[src/rtl/mux_sel_sequencer_if.sv]
// Handshake and mux-drive bundle between the word source and the select sequencer.
// The master is the word source; the slave is the sequencer that drives the mux.
interface mux_sel_sequencer_if;
    logic       in_valid;
    logic       in_ready;
    logic [7:0] data_in;
    logic       pause;
    logic       abort;
    logic [7:0] d_out;
    logic       s2;
    logic       s1;
    logic       s0;
    logic       out_valid;
    logic       busy;
    logic       done;

    modport master (
        output in_valid, data_in, pause, abort,
        input  in_ready, d_out, s2, s1, s0, out_valid, busy, done
    );

    modport slave (
        input  in_valid, data_in, pause, abort,
        output in_ready, d_out, s2, s1, s0, out_valid, busy, done
    );
endinterface

[src/rtl/mux_sel_sequencer.sv]
// Latches a word and steps the 8-to-1 mux select through all positions (parallel-to-serial).
// Latency: first select position visible the cycle after acceptance; RUN lasts 8*STEP_DIV clocks plus paused clocks.
// Backpressure: in_ready is low for the whole RUN; pause freezes select/divider. MSB_FIRST_EN selects d7..d0 order.
module mux_sel_sequencer #(
    parameter int unsigned STEP_DIV = 1
) (
    input  logic                clk,
    input  logic                rst_n,
    mux_sel_sequencer_if.slave  bus
);

    localparam int CW = (STEP_DIV > 1) ? $clog2(STEP_DIV) : 1;
    localparam logic [CW-1:0] DIV_LAST = CW'(STEP_DIV - 1);

`ifdef MSB_FIRST_EN
    localparam logic [2:0] SEL_FIRST = 3'b111;
    localparam logic [2:0] SEL_LAST  = 3'b000;
`else
    localparam logic [2:0] SEL_FIRST = 3'b000;
    localparam logic [2:0] SEL_LAST  = 3'b111;
`endif

    typedef enum logic {
        IDLE = 1'b0,
        RUN  = 1'b1
    } state_t;

    state_t          state;
    logic [2:0]      sel;
    logic [CW-1:0]   div_cnt;
    logic [7:0]      word;
    logic            out_valid_q;
    logic            busy_q;
    logic            done_q;
    logic [2:0]      sel_next;

`ifdef MSB_FIRST_EN
    assign sel_next = sel - 3'd1;
`else
    assign sel_next = sel + 3'd1;
`endif

    always_ff @(posedge clk or negedge rst_n) begin
        if (!rst_n) begin
            state       <= IDLE;
            sel         <= 3'b000;
            div_cnt     <= '0;
            word        <= 8'h00;
            out_valid_q <= 1'b0;
            busy_q      <= 1'b0;
            done_q      <= 1'b0;
        end else begin
            done_q <= 1'b0;
            case (state)
                IDLE: begin
                    if (bus.in_valid) begin
                        word        <= bus.data_in;
                        sel         <= SEL_FIRST;
                        div_cnt     <= '0;
                        out_valid_q <= 1'b1;
                        busy_q      <= 1'b1;
                        state       <= RUN;
                    end
                end
                RUN: begin
                    // abort wins over pause and over the final-step completion
                    if (bus.abort) begin
                        div_cnt     <= '0;
                        out_valid_q <= 1'b0;
                        busy_q      <= 1'b0;
                        state       <= IDLE;
                    end else if (!bus.pause) begin
                        if (div_cnt == DIV_LAST) begin
                            div_cnt <= '0;
                            if (sel == SEL_LAST) begin
                                // no wrap: select parks on the last position
                                done_q      <= 1'b1;
                                out_valid_q <= 1'b0;
                                busy_q      <= 1'b0;
                                state       <= IDLE;
                            end else begin
                                sel <= sel_next;
                            end
                        end else begin
                            div_cnt <= div_cnt + CW'(1);
                        end
                    end
                end
                default: state <= IDLE;
            endcase
        end
    end

    assign bus.in_ready  = (state == IDLE);
    assign bus.d_out     = word;
    assign bus.s2        = sel[2];
    assign bus.s1        = sel[1];
    assign bus.s0        = sel[0];
    assign bus.out_valid = out_valid_q;
    assign bus.busy      = busy_q;
    assign bus.done      = done_q;

endmodule
[src/flat_wrapper.sv]
// flat-port wrapper written by rule: the top's interface ports become plain ports
module mux_sel_sequencer_flat 
#(
    parameter int unsigned STEP_DIV = 1
)
  (clk, rst_n, bus_in_valid, bus_data_in, bus_pause, bus_abort, bus_in_ready, bus_d_out, bus_s2, bus_s1, bus_s0, bus_out_valid, bus_busy, bus_done);
  mux_sel_sequencer_if bus_i ();
  input  logic clk;
  input  logic rst_n;
  input wire logic [$bits(bus_i.in_valid)-1:0] bus_in_valid;
  input wire logic [$bits(bus_i.data_in)-1:0] bus_data_in;
  input wire logic [$bits(bus_i.pause)-1:0] bus_pause;
  input wire logic [$bits(bus_i.abort)-1:0] bus_abort;
  output wire logic [$bits(bus_i.in_ready)-1:0] bus_in_ready;
  output wire logic [$bits(bus_i.d_out)-1:0] bus_d_out;
  output wire logic [$bits(bus_i.s2)-1:0] bus_s2;
  output wire logic [$bits(bus_i.s1)-1:0] bus_s1;
  output wire logic [$bits(bus_i.s0)-1:0] bus_s0;
  output wire logic [$bits(bus_i.out_valid)-1:0] bus_out_valid;
  output wire logic [$bits(bus_i.busy)-1:0] bus_busy;
  output wire logic [$bits(bus_i.done)-1:0] bus_done;
  assign bus_i.in_valid = bus_in_valid;
  assign bus_i.data_in = bus_data_in;
  assign bus_i.pause = bus_pause;
  assign bus_i.abort = bus_abort;
  assign bus_in_ready = bus_i.in_ready;
  assign bus_d_out = bus_i.d_out;
  assign bus_s2 = bus_i.s2;
  assign bus_s1 = bus_i.s1;
  assign bus_s0 = bus_i.s0;
  assign bus_out_valid = bus_i.out_valid;
  assign bus_busy = bus_i.busy;
  assign bus_done = bus_i.done;
  mux_sel_sequencer #(.STEP_DIV(STEP_DIV)) u_core (.clk(clk), .rst_n(rst_n), .bus(bus_i));
endmodule
[config.mk]
export PLATFORM = ihp-sg13g2
export DESIGN_NAME = mux_sel_sequencer_flat
export DESIGN_NICKNAME = d
export VERILOG_FILES = /design/src/rtl/mux_sel_sequencer_if.sv /design/src/rtl/mux_sel_sequencer.sv /design/src/flat_wrapper.sv
export SDC_FILE = /design/constraint.sdc
export NUM_CORES = 1
export LEC_CHECK = 0
export BUFFER_PORTS_ARGS = -buffer_cell sg13g2_buf_2
export CORE_AREA = 22 22 85 88
export CTS_BUF_LIST = sg13g2_buf_4 sg13g2_buf_8
export CTS_CLUSTER_DIAMETER = 40
export DETAILED_ROUTE_END_ITERATION = 7
export DIE_AREA = 0 0 107 110
export HOLD_SLACK_MARGIN = 0.03
export PLACE_DENSITY = 0.49
export SLEW_MARGIN = 20
export SYNTH_ARGS = -nofsm -noshare
export SYNTH_HDL_FRONTEND = slang
export SYNTH_SLANG_ARGS = --single-unit
[constraint.sdc]
create_clock -name clk -period 1.95 [get_ports clk]
set_input_delay 0.39 -clock clk [delete_from_list [all_inputs] [get_ports clk]]
set_output_delay 0.39 -clock clk [all_outputs]
set_load 0.05 [all_outputs]
## Word-level counts from Yosys, hierarchy flattened

Cells that the tools add are included.

| storage, ports and cells | value |
|---|---|
| register bits | 15 |
| input bits | 13 |
| output and inout port bits | 15 |
| logic and storage cells | 50 |

| operators by class | value |
|---|---|
| add/sub/neg operators | 2 |
| equality and inequality tests | 9 |
| mux-type cells | 28 |
| bitwise operators | 1 |
| reduce and logical (&&, ||, !) cells | 4 |

Operators with widths:

| operator | number |
|---|---|
| $mux 1 | 19 |
| $mux 3 | 5 |
| $ne 2x2->1 const B | 5 |
| $ne 3x3->1 const B | 3 |
| $pmux 1 s2 | 3 |
| $pmux 3 s2 | 1 |
| $reduce_and 5->1 | 1 |
| $reduce_and 2->1 | 2 |
| $reduce_and 4->1 | 1 |
| $add 3x1->3 const B | 1 |
| $eq 3x3->1 const B | 1 |
| $add 1x1->1 const B | 1 |
| $not 1->1 | 1 |

## Logic depth before layout (Yosys ltp)

Gate-level depths: netlist (run 1).

| depth | value |
|---|---|
| word-level depth | 6 |
| gate-level depth with buffers | 4 |
| gate-level depth less buffers | 3 |

## Worst setup path before layout (run 1)

Ideal clock, no wire load.

| timing path | value |
|---|---|
| path type | register to output |
| from | register u_core.out_valid_q, in the netlist u_core.bus.out_valid |
| to | output bus_out_valid |
| data arrival time | 0.567 ns |
| path slack | 0.993 ns |
| stages on the path, launching flop included | 2 |
| buffers on the path | 1 |
| cells stage by stage | dfrbpq_1 buf_1 |

RTL lines:

| item | line | text |
|---|---|---|
| start, declared | mux_sel_sequencer.sv:32 | `logic out_valid_q;` |
| start signal, assigned | mux_sel_sequencer.sv:49 | `out_valid_q <= 1'b0;` |
| start signal, assigned | mux_sel_sequencer.sv:60 | `out_valid_q <= 1'b1;` |
| start signal, assigned | mux_sel_sequencer.sv:69 | `out_valid_q <= 1'b0;` |
| end, declared | flat_wrapper.sv:19 | `output wire logic [$bits(bus_i.out_valid)-1:0] bus_out_valid;` |

No word-level cell between the ends.

## Worst setup path in the final report (run 1)

| timing path | value |
|---|---|
| from | register u_core.state |
| to | output bus_in_ready |

| on the way | value |
|---|---|
| longest elaborated chain between the ends | 1 |

Ends and longest elaborated chain:

| item | line | text |
|---|---|---|
| start, declared | mux_sel_sequencer.sv:28 | `state_t state;` |
| start signal, assigned | mux_sel_sequencer.sv:45 | `state <= IDLE;` |
| start signal, assigned | mux_sel_sequencer.sv:62 | `state <= RUN;` |
| start signal, assigned | mux_sel_sequencer.sv:71 | `state <= IDLE;` |
| $not 1->1 (no line) | n/a |  |
| end, declared | flat_wrapper.sv:14 | `output wire logic [$bits(bus_i.in_ready)-1:0] bus_in_ready;` |

No other way between the ends.

==> results_tabular.tex, run 1 <==
\begin{tabular}{lr}
\hline
Metric & Value \\
\hline
\multicolumn{2}{l}{\textbf{Status}} \\
\quad Status & finished clean \\
\multicolumn{2}{l}{\textbf{Yosys}} \\
\quad Mean cell area of the mapped netlist & 22.87 um2 \\
\quad Synthesized instance count & 48 \\
\quad Yosys warnings & 1 \\
\quad Post-synthesis cell type with the largest combined area & sg13g2\_dfrbpq\_1 \\
\quad Post-synthesis simple-gate area fraction & 13.72\% \\
\quad Number of nets produced by synthesis & 61 \\
\quad Compound-cell area share of the yosys netlist & 4.463\% \\
\quad Count of unique library cells instantiated by Yosys & 21 \\
\quad Most area-consuming cells after synthesis & sg13g2\_dfrbpq\_1, sg13g2\_mux2\_1, sg13g2\_nand2\_1, sg13g2\_o21ai\_1, sg13g2\_buf\_8 \\
\quad Main combinational cell family by area after synthesis & multiplexers \\
\quad XOR/XNOR Fraction of Synth Area & 0\% \\
\quad Flip-flop and latch count after synthesis & 14 \\
\quad Proportion of synthesized area in mux cells & 15.04\% \\
\quad Fraction of synthesized cell area taken by the top area cell type & 62.48\% \\
\quad Area of the mapped netlist & $\sim$1100 um2 \\
\quad Share of the yosys chip area belonging to registers & 62.48\% \\
\multicolumn{2}{l}{\textbf{Hold path}} \\
\quad Hold/Removal Path Class & reg -> reg \\
\quad Worst Hold Launch & u\_core.bus.d\_out[2] \\
\quad Hold Path Depth & 1 \\
\quad Hold-critical path endpoint & u\_core.bus.d\_out[2] \\
\multicolumn{2}{l}{\textbf{Layout}} \\
\quad Synthesis-to-layout area growth & 24.79\% \\
\quad Core Util, Final & 33.90\% \\
\quad Ant. Diodes & 0 \\
\quad Fraction of layout instances using a drive strength above 1 & 42.31\% \\
\quad Fillcell total & 268 \\
\quad Net total in the final layout & 93 \\
\multicolumn{2}{l}{\textbf{Flow run}} \\
\quad MaxCap Viol Count & 0 \\
\multicolumn{2}{l}{\textbf{Worst setup path}} \\
\quad Slowest cell on the critical path & sg13g2\_dfrbpq\_1 \\
\quad Worst r2r src & u\_core.state \\
\quad Worst path required time & 1.56 ns \\
\quad Maximum net fanout on the critical path & 6 \\
\quad Highest cell delay on the worst timing path & 0.24 ns \\
\quad Critical path type & reg -> out \\
\quad RR Endpoint & u\_core.bus.d\_out[6] \\
\quad Depth of the most critical reg-to-reg path & 3 \\
\quad Category of the worst setup path capture point & output port \\
\quad Setup slack on the worst flop-to-flop path & 1.03 ns \\
\quad Worst path arrival time & 0.60 ns \\
\quad Sort of element at the start of the critical path & flip-flop \\
\quad Worst setup startpoint & u\_core.state \\
\quad Cell breakdown of the critical path & inv\_1 -> buf\_2 \\
\multicolumn{2}{l}{\textbf{Power}} \\
\quad LEAKAGE & 174.1 nW \\
\quad Peak supply drop & 2.515 mV \\
\quad Power Density & around 540 nW/um2 \\
\multicolumn{2}{l}{\textbf{STA}} \\
\quad Final setup violating endpoints & 0 \\
\quad Total negative slack & 0 ns \\
\quad Max Clock Freq & 1.009 GHz \\
\quad Setup repair after global routing missed its margin & false \\
\quad Worst Max-Slew Pin Slew & 0.2322 ns \\
\quad Ratio of final minimum period to clock period & 50.83\% \\
\quad Total count of hold-check failures in the final report & 0 \\
\quad Min Clock Period, post-route & 0.9911 ns \\
\quad Final Skew & 0.0002642 ns \\
\quad Max Transition Viols Final & 0 \\
\quad Slew HR & between 90\% and 100\% \\
\quad Number of max-fanout violations in the final report & 0 \\
\multicolumn{2}{l}{\textbf{Placed design}} \\
\quad Gpl congestion & 0.5025 \\
\quad Buffers on Ports & 27 \\
\quad Post-detailed-placement half-perimeter wirelength & 1808 um \\
\multicolumn{2}{l}{\textbf{Clock network}} \\
\quad Clock latency of the later-clocked register in the worst-skew pair & 0.17 ns \\
\quad Root Buffer Master & sg13g2\_buf\_4 \\
\quad Setup bufs post-CTS & 0 \\
\quad Clk slew on worst S/H paths & 0.05 ns \\
\quad Htree depth & 1 \\
\quad \# resized after CTS & 0 \\
\quad TritonCTS Sinks & 14 \\
\quad Hold-fix buffer count after cts & 0 \\
\quad Clock Tree Buf Depth & 2 \\
\quad CTS tree & done \\
\quad TritonCTS Buffers & 3 \\
\multicolumn{2}{l}{\textbf{Die}} \\
\quad Vert. Die Dim & 110 um \\
\quad Die W & approximately 110 um \\
\quad Standard cell core area & 4041 um2 \\
\quad Initial cell density of the core & between 20 and 30\% \\
\quad FP Rows & 17 \\
\quad Count of boundary I/O pins & 28 \\
\quad Tap cells & 0 \\
\quad Die footprint & between 10,000 and 15,000 um2 \\
\multicolumn{2}{l}{\textbf{Route}} \\
\quad Antenna viol nets, final & 0 \\
\quad Via count of the routed design & 429 \\
\quad Remaining routing DRC violations & 0 \\
\quad Via density & 5.500 \\
\quad Count of TritonRoute iterations in the first routing pass & 2 \\
\quad Routed wire length & 2161 um \\
\quad Average wire length per cell after detail routing & 27.71 um \\
\quad Initial detailed-routing violation count & 11 \\
\multicolumn{2}{l}{\textbf{Global routing}} \\
\quad Total GRT Usage & under 10\% \\
\quad Via count of the first global-routing pass & 489 \\
\quad Maximum number of pins on one net before global-route repair & 9 \\
\quad Overflow left after global routing & 0 \\
\quad First-pass GRT wire length & 3247 um \\
\quad Antenna violations before repair & 0 \\
\hline
\end{tabular}
==> cell type report <==
cell class | instances | area, um2 | area share [%]
Sequential cell | 14 | 685.8 | 50.07
Multi-Input combinational cell | 29 | 364.7 | 26.62
Timing Repair Buffer | 29 | 259.5 | 18.94
Clock buffer | 3 | 43.55 | 3.179
Inverter | 3 | 16.33 | 1.192
==> synthesized netlist by cell type <==
cell type / count
sg13g2_buf_1: 1
sg13g2_and2_1: 1
sg13g2_nor4_1: 1
sg13g2_nor2b_2: 1
sg13g2_mux2_2: 1
sg13g2_nor2b_1: 1
sg13g2_a21oi_1: 1
sg13g2_inv_1: 3
sg13g2_nand3_1: 1
sg13g2_nand2b_2: 1
sg13g2_nand2b_1: 1
sg13g2_dfrbpq_1: 14
sg13g2_and3_1: 1
sg13g2_o21ai_1: 3
sg13g2_or3_1: 1
sg13g2_nor3_1: 1
sg13g2_nand3b_1: 1
sg13g2_buf_8: 1
sg13g2_mux2_1: 8
sg13g2_nand2_1: 4
sg13g2_a21o_1: 1
==> critical path: cells and delay by family, from the launching register on <==
kind | cells | cell delay [ns]
buffers and inverters | 2 | 0.19
DFF | 1 | 0.24
==> per-stage QoR <==
stage	instances	power, mW	worst slack (ns)	cell area (um2)	hold WS [ns]
2_1_floorplan	48	0.5807	0.9927	1098	0.3633
3_3_place_gp	75	0.6367	0.9192	1326	0.3094
3_5_place_dp	75	0.6373	0.8767	1326	0.3113
4_1_cts	78	0.7496	0.9471	1370	0.3284
5_1_grt	78	0.7697	0.9191	1370	0.3342
6_report	78	0.7419	0.9589	1370	0.3227
==> kinds of logic (layout without fill, tap and decap cells) <==
family	count (synthesis)	in the layout
flops	14	14
mux	9	9
buf+inv	5	35
simple gates	15	15
compound gates	5	5
==> cell usage in the layout (no fill, tap or decap), types with 2 or more instances in the layout <==
| master | n |
|---|---|
| sg13g2_nand2_1 | 4 |
| sg13g2_buf_2 | 27 |
| sg13g2_buf_1 | 2 |
| sg13g2_o21ai_1 | 3 |
| sg13g2_buf_4 | 3 |
| sg13g2_inv_1 | 3 |
| sg13g2_dfrbpq_1 | 14 |
| sg13g2_mux2_1 | 8 |
==> per-layer routing <==
| metal | vias up | routed length [um] | track usage, % |
|---|---|---|---|
| Metal5 | - | 0 | 0 |
| Metal3 | 0 | 1215 | 5.159 |
| Metal2 | 191 | 946 | 5.515 |
| Metal1 | 238 | - | - |
| Metal4 | 0 | 0 | 0 |
==> sequential cells by signal (all words and copies together) (netlist names) <==
| register | cells |
|---|---|
| u_core.bus.out_valid | 1 |
| u_core.sel | 3 |
| u_core.state | 1 |
| u_core.bus.d_out | 8 |
| u_core.bus.done | 1 |
==> report_power, final <==
group,total (mW),switching (mW),internal [mW]
registers,0.455,0.0175,0.438
clock network,0.113,0.0565,0.0568
logic,0.173,0.111,0.0616
total,0.742,0.185,0.556
==> how the worst max path moves through the flow <==
stage | endpoint
floorplan | bus_out_valid
global placement | u_core.bus.d_out[7]
detailed placement | u_core.bus.d_out[6]
CTS | bus_in_ready
global route | bus_in_ready
finish | bus_in_ready
(Power assumes the default switching activity.)
==> run 2, diff against run 1 <==
==> constraint.sdc (replaced) <==
create_clock -name clk -period 1 [get_ports clk]
set_input_delay 0.2 -clock clk [delete_from_list [all_inputs] [get_ports clk]]
set_output_delay 0.2 -clock clk [all_outputs]
set_load 0.05 [all_outputs]
==> results_tabular.tex, run 2 (same netlist as run 1, synthesis figures left out) <==
\begin{tabular}{lr}
\hline
Metric & Value \\
\hline
\multicolumn{2}{l}{\textbf{Worst setup path}} \\
\quad Worst path required time & 1.06 ns (was 1.56 ns) \\
\quad Sort of element at the start of the critical path & flip-flop (unchanged) \\
\quad Worst setup startpoint & u\_core.state (unchanged) \\
\quad Maximum net fanout on the critical path & 8 (was 6) \\
\quad Depth of the most critical reg-to-reg path & 3 (unchanged) \\
\quad Critical path type & reg -> reg (was reg -> out) \\
\quad Worst r2r src & u\_core.state (unchanged) \\
\quad Category of the worst setup path capture point & flip-flop (was output port) \\
\quad Worst path arrival time & 0.88 ns (was 0.60 ns) \\
\multicolumn{2}{l}{\textbf{Global routing}} \\
\quad Maximum number of pins on one net before global-route repair & 9 (unchanged) \\
\quad Via count of the first global-routing pass & 469 (was 489) \\
\quad Total GRT Usage & 2.678\% (was 2.669\%) \\
\quad First-pass GRT wire length & 3160 um (was 3247 um) \\
\quad Antenna violations before repair & 0 (unchanged) \\
\quad Overflow left after global routing & 0 (unchanged) \\
\multicolumn{2}{l}{\textbf{STA}} \\
\quad Total count of hold-check failures in the final report & 0 (unchanged) \\
\quad Ratio of final minimum period to clock period & 81.57\% \\
\quad Slew HR & 94.69\% (was 90.74\%) \\
\quad Setup repair after global routing missed its margin & false (unchanged) \\
\quad Max Transition Viols Final & 0 (unchanged) \\
\quad Max Clock Freq & 1.226 GHz \\
\quad Min Clock Period, post-route & 0.8157 ns \\
\quad Minimum setup slack in the final design & 0.1843 ns (was 0.9589 ns) \\
\quad Number of max-fanout violations in the final report & 0 (unchanged) \\
\quad Worst Max-Slew Pin Slew & 0.1332 ns (was 0.2322 ns) \\
\quad Final Skew & 0.002518 ns (was 0.0002642 ns) \\
\quad Total negative slack & 0 ns (unchanged) \\
\quad Final setup violating endpoints & 0 (unchanged) \\
\multicolumn{2}{l}{\textbf{Clock network}} \\
\quad CTS tree & done (unchanged) \\
\quad Hold-fix buffer count after cts & 0 (unchanged) \\
\quad TritonCTS Sinks & 14 (unchanged) \\
\quad Setup bufs post-CTS & 0 (unchanged) \\
\quad Clk slew on worst S/H paths & 0.05 ns (about the same) \\
\quad Clock Tree Buf Depth & 2 (unchanged) \\
\quad \# resized after CTS & 0 (unchanged) \\
\quad TritonCTS Buffers & 3 (unchanged) \\
\quad Root Buffer Master & sg13g2\_buf\_4 (unchanged) \\
\quad Clock latency of the later-clocked register in the worst-skew pair & 0.18 ns (was 0.17 ns) \\
\quad Htree depth & 1 (unchanged) \\
\multicolumn{2}{l}{\textbf{Layout}} \\
\quad Total area of sequential cells & 685.8 um2 (unchanged) \\
\quad Most frequent standard cell in the layout excluding fill and tap cells & sg13g2\_buf\_2 (unchanged) \\
\quad Synthesis-to-layout area growth & 25.62\% (was 24.79\%) \\
\quad Net total in the final layout & 93 (unchanged) \\
\quad Fillcell total & 260 (was 268) \\
\quad Area occupied by multi-input gates & 364.7 um2 (unchanged) \\
\quad Fraction of layout instances using a drive strength above 1 & 44.87\% (was 42.31\%) \\
\quad Ant. Diodes & 0 (unchanged) \\
\quad Flip-flop count of the largest register, all copies and words added & 8 (unchanged) \\
\quad Core Util, Final & 34.13\% (was 33.90\%) \\
\quad Top library cells by usage in the layout, fill and taps aside & sg13g2\_buf\_2, sg13g2\_dfrbpq\_1, sg13g2\_mux2\_1 (unchanged) \\
\multicolumn{2}{l}{\textbf{Status}} \\
\quad Status & finished clean (unchanged) \\
\multicolumn{2}{l}{\textbf{Route}} \\
\quad Routed wire length & 2225 um (was 2161 um) \\
\quad Average wire length per cell after detail routing & 28.53 um (was 27.71 um) \\
\quad Count of TritonRoute iterations in the first routing pass & 3 (was 2) \\
\quad Initial detailed-routing violation count & 20 (was 11) \\
\quad Routed length on Metal4 & 16 um (was 0 um) \\
\quad Highest metal layer with signal wires & Metal4 (was Metal3) \\
\quad Routed wire length on Metal3 & 1136 um (was 1215 um) \\
\quad Detailed-routing wirelength on Metal2 & 1073 um (was 946 um) \\
\quad Via count of the routed design & 423 (was 429) \\
\quad Via density & 5.423 (was 5.500) \\
\quad Remaining routing DRC violations & 0 (unchanged) \\
\quad Antenna viol nets, final & 0 (unchanged) \\
\multicolumn{2}{l}{\textbf{Die}} \\
\quad Standard cell core area & 4041 um2 (unchanged) \\
\quad Die footprint & 11,770 um2 (unchanged) \\
\quad FP Rows & 17 (unchanged) \\
\quad Count of boundary I/O pins & 28 (unchanged) \\
\quad Tap cells & 0 (unchanged) \\
\quad Vert. Die Dim & 110 um (unchanged) \\
\quad Die W & 107 um (unchanged) \\
\quad Initial cell density of the core & 27.17\% (unchanged) \\
\multicolumn{2}{l}{\textbf{Hold path}} \\
\quad Worst Hold Launch & bus\_data\_in[1] (was u\_core.bus.d\_out[2]) \\
\quad Hold Path Depth & 2 (was 1) \\
\quad Hold/Removal Path Class & in -> reg (was reg -> reg) \\
\multicolumn{2}{l}{\textbf{Power}} \\
\quad Overall Power & 1.452 mW (was 741.9 uW) \\
\quad LEAKAGE & 175.1 nW (was 174.1 nW) \\
\quad Power Density & 1053 nW/um2 (was 541.6 nW/um2) \\
\quad Peak supply drop & 4.315 mV (was 2.515 mV) \\
\multicolumn{2}{l}{\textbf{Placed design}} \\
\quad Buffers on Ports & 27 (unchanged) \\
\quad Gpl congestion & 0.5024 (was 0.5025) \\
\quad Worst slack at placement & 0.1965 ns (was 0.8767 ns) \\
\multicolumn{2}{l}{\textbf{Flow run}} \\
\quad MaxCap Viol Count & 0 (unchanged) \\
\hline
\end{tabular}
-- run 2: cell count changes in the layout (fill, tap and decap cells not counted) --
cell | previous run | this run
sg13g2_buf_2 | 27 | 28
sg13g2_buf_1 | 2 | 0
sg13g2_buf_4 | 3 | 4
-- run 2: path summary, 6_finish.rpt --
check / endpoint / slack [ns]
setup / recovery: u_core.bus.d_out[6] / 0.18
hold / removal: u_core.bus.d_out[1] / 0.21
setup reg to reg: u_core.bus.d_out[6] / 0.18
hold reg to reg: u_core.bus.d_out[1] / 0.32
max in group asynchronous: u_core.bus.d_out[7] / 0.54
min in group asynchronous: u_core.state / 0.26
-- run 2: final cells by class --
class                           count  area share (%)
Sequential cell                    14           49.74
Multi-Input combinational cell     29           26.45
Timing Repair Buffer               29           19.47
Clock buffer                        3           3.158
Inverter                            3           1.184
-- run 2: through the flow --
| stage | cell area [um2] | hold slack [ns] | std cells |
|---|---|---|---|
| after CTS | 1379 | 0.2047 | 78 |
| after global routing | 1379 | 0.2041 | 78 |
| final | 1379 | 0.2116 | 78 |
| after floorplan | 1098 | 0.2970 | 48 |
| after detailed placement | 1335 | 0.3099 | 75 |
| after global placement | 1335 | 0.3084 | 75 |
-- run 2: layer usage --
layer	vias up	global-route usage, %
Metal1	236	-
Metal2	184	5.801
Metal3	3	4.968
Metal4	0	0
Metal5	-	0
-- run 2: critical path: stages, from the launching register on --
cell,delay (ns)
sg13g2_dfrbpq_1,0.24
sg13g2_nand2b_2,0.15
sg13g2_buf_4,0.14
sg13g2_mux2_1,0.17
-- run 2: power breakdown --
part           switching [mW]  total, mW  internal (mW)
sequential             0.0344      0.888          0.854
combinational           0.217      0.340          0.123
clock                   0.113      0.224          0.111
==> run 3, diff against run 2 <==
==> constraint.sdc (replaced) <==
create_clock -name clk -period 0.8 [get_ports clk]
set_input_delay 0.16 -clock clk [delete_from_list [all_inputs] [get_ports clk]]
set_output_delay 0.16 -clock clk [all_outputs]
set_load 0.05 [all_outputs]
==> results_tabular.tex, run 3 (same netlist as run 1, synthesis figures left out) <==
\begin{tabular}{lr}
\hline
Metric & Value \\
\hline
\multicolumn{2}{l}{\textbf{Power}} \\
\quad Overall Power & 1.835 mW (was 1.452 mW) \\
\quad Power Density & 1302 nW/um2 (was 1053 nW/um2) \\
\quad Peak supply drop & 3.773 mV (was 4.315 mV) \\
\quad LEAKAGE & 168.1 nW (was 175.1 nW) \\
\multicolumn{2}{l}{\textbf{Clock network}} \\
\quad CTS tree & done (unchanged) \\
\quad Clk slew on worst S/H paths & 0.05 ns (about the same) \\
\quad Htree depth & 1 (unchanged) \\
\quad Clock latency of the later-clocked register in the worst-skew pair & 0.18 ns (about the same) \\
\quad Setup bufs post-CTS & 0 (unchanged) \\
\quad TritonCTS Buffers & 3 (unchanged) \\
\quad \# resized after CTS & 0 (unchanged) \\
\quad Hold-fix buffer count after cts & 0 (unchanged) \\
\quad Clock Tree Buf Depth & 2 (unchanged) \\
\quad Root Buffer Master & sg13g2\_buf\_4 (unchanged) \\
\quad TritonCTS Sinks & 14 (unchanged) \\
\multicolumn{2}{l}{\textbf{Placed design}} \\
\quad Gpl congestion & 0.5022 (was 0.5024) \\
\quad Buffers on Ports & 27 (unchanged) \\
\quad Worst slack at placement & 0.03262 ns (was 0.1965 ns) \\
\quad Post-detailed-placement half-perimeter wirelength & 1810 um \\
\multicolumn{2}{l}{\textbf{STA}} \\
\quad Max Clock Freq & 1.371 GHz \\
\quad Worst Max-Slew Pin Slew & 0.1390 ns (was 0.1332 ns) \\
\quad Final setup violating endpoints & 0 (unchanged) \\
\quad Total negative slack & 0 ns (unchanged) \\
\quad Final Skew & 0.003392 ns (was 0.002518 ns) \\
\quad Minimum setup slack in the final design & 0.07046 ns (was 0.1843 ns) \\
\quad Slew HR & 94.46\% (was 94.69\%) \\
\quad Min Clock Period, post-route & 0.7295 ns \\
\quad Number of max-fanout violations in the final report & 0 (unchanged) \\
\quad Setup repair after global routing missed its margin & false (unchanged) \\
\quad Total count of hold-check failures in the final report & 0 (unchanged) \\
\quad Ratio of final minimum period to clock period & 91.19\% \\
\quad Max Transition Viols Final & 0 (unchanged) \\
\multicolumn{2}{l}{\textbf{Route}} \\
\quad Via count of the routed design & 449 (was 423) \\
\quad Count of TritonRoute iterations in the first routing pass & 2 (was 3) \\
\quad Antenna viol nets, final & 0 (unchanged) \\
\quad Average wire length per cell after detail routing & 27.89 um (was 28.53 um) \\
\quad Remaining routing DRC violations & 0 (unchanged) \\
\quad Initial detailed-routing violation count & 19 (was 20) \\
\quad Routed wire length & 2231 um (was 2225 um) \\
\quad Via density & 5.613 (was 5.423) \\
\multicolumn{2}{l}{\textbf{Global routing}} \\
\quad Via count of the first global-routing pass & 521 (was 469) \\
\quad Total GRT Usage & 2.759\% (was 2.678\%) \\
\quad Overflow left after global routing & 0 (unchanged) \\
\quad Maximum number of pins on one net before global-route repair & 9 (unchanged) \\
\quad Antenna violations before repair & 0 (unchanged) \\
\quad First-pass GRT wire length & 3326 um (was 3160 um) \\
\multicolumn{2}{l}{\textbf{Worst setup path}} \\
\quad Critical path type & reg -> out (was reg -> reg) \\
\quad Setup slack on the worst flop-to-flop path & 0.08 ns (was 0.18 ns) \\
\quad Cell breakdown of the critical path & inv\_1 -> buf\_2 (was nand2b\_2 -> buf\_4 -> mux2\_1) \\
\quad Worst setup startpoint & u\_core.state (unchanged) \\
\quad Maximum net fanout on the critical path & 6 (was 8) \\
\quad Sort of element at the start of the critical path & flip-flop (unchanged) \\
\quad Worst path required time & 0.64 ns (was 1.06 ns) \\
\quad Depth of the most critical reg-to-reg path & 3 (unchanged) \\
\quad Critical Path Sink & bus\_in\_ready (was u\_core.bus.d\_out[6]) \\
\quad Worst path arrival time & 0.57 ns (was 0.88 ns) \\
\quad Highest cell delay on the worst timing path & 0.22 ns (was 0.24 ns) \\
\quad Worst r2r src & u\_core.state (unchanged) \\
\quad Category of the worst setup path capture point & output port (was flip-flop) \\
\quad RR Endpoint & u\_core.bus.d\_out[2] (was u\_core.bus.d\_out[6]) \\
\quad Slowest cell on the critical path & sg13g2\_dfrbpq\_2 (was sg13g2\_dfrbpq\_1) \\
\multicolumn{2}{l}{\textbf{Layout}} \\
\quad Top library cells by usage in the layout, fill and taps aside & sg13g2\_buf\_2, sg13g2\_dfrbpq\_1, sg13g2\_mux2\_1 (unchanged) \\
\quad Ant. Diodes & 0 (unchanged) \\
\quad Net total in the final layout & 94 (was 93) \\
\quad Fraction of layout instances using a drive strength above 1 & 50.00\% (was 44.87\%) \\
\quad Synthesis-to-layout area growth & 28.43\% (was 25.62\%) \\
\quad Fillcell total & 282 (was 260) \\
\quad Most frequent standard cell in the layout excluding fill and tap cells & sg13g2\_buf\_2 (unchanged) \\
\quad Flip-flop count of the largest register, all copies and words added & 8 (unchanged) \\
\multicolumn{2}{l}{\textbf{Die}} \\
\quad Die footprint & 11,770 um2 (unchanged) \\
\quad FP Rows & 17 (unchanged) \\
\quad Standard cell core area & 4041 um2 (unchanged) \\
\quad Initial cell density of the core & 27.17\% (unchanged) \\
\quad Tap cells & 0 (unchanged) \\
\quad Vert. Die Dim & 110 um (unchanged) \\
\quad Die W & 107 um (unchanged) \\
\quad Count of boundary I/O pins & 28 (unchanged) \\
\multicolumn{2}{l}{\textbf{Flow run}} \\
\quad MaxCap Viol Count & 0 (unchanged) \\
\multicolumn{2}{l}{\textbf{Hold path}} \\
\quad Hold/Removal Path Class & in -> reg (unchanged) \\
\multicolumn{2}{l}{\textbf{Status}} \\
\quad Status & finished clean (unchanged) \\
\hline
\end{tabular}
-- run 3: cell type report --
type	count	area [um2]	area share, %
sequential	14	693.1	49.16
multi-input combinational	29	364.7	25.87
timing repair buffer	30	286.7	20.33
clock buffer	3	43.55	3.089
inverter	3	16.33	1.158
clock inverter	1	5.443	0.3861
-- run 3: layer usage --
| metal | GRT usage [%] | routed length [um] |
|---|---|---|
| Metal2 | 5.923 | 946 |
| Metal3 | 5.159 | 1284 |
| Metal4 | 0 | 0 |
| Metal5 | 0 | 0 |
-- run 3: worst min-delay path by stage --
stage	start	to	slack (ns)	depth (start not counted)
floorplan	rst_n	u_core.bus.d_out[0]	0.26	0
finish	bus_data_in[3]	u_core.bus.d_out[3]	0.17	2
detailed placement	u_core.sel[2]	u_core.sel[2]	0.31	2
CTS	bus_data_in[4]	u_core.bus.d_out[4]	0.17	2
global placement	u_core.bus.d_out[6]	u_core.bus.d_out[6]	0.31	1
global route	bus_data_in[4]	u_core.bus.d_out[4]	0.15	2
-- run 3: metrics by stage --
step           hold slack [ns]  util, %  area [um2]  instances
3_5_place_dp            0.3096    33.63        1359         76
5_1_grt                 0.1532    34.89        1410         80
4_1_cts                 0.1666    34.85        1408         80
2_1_floorplan           0.2570        -        1103         48
6_report                0.1725    34.89        1410         80
3_3_place_gp            0.3083    33.63        1359         76
-- run 3: worst max-delay path, delay by kind of cell, from the launching register on --
family                 cells  cell delay, ns
buffers and inverters      2            0.17
flip-flops                 1            0.22
-- run 3: report_power, final --
| group | switching [mW] | total, mW | internal, mW |
|---|---|---|---|
| Combinational | 0.271 | 0.429 | 0.157 |
| Sequential | 0.0428 | 1.12 | 1.07 |
| Clock | 0.148 | 0.291 | 0.142 |
| Total | 0.463 | 1.84 | 1.37 |
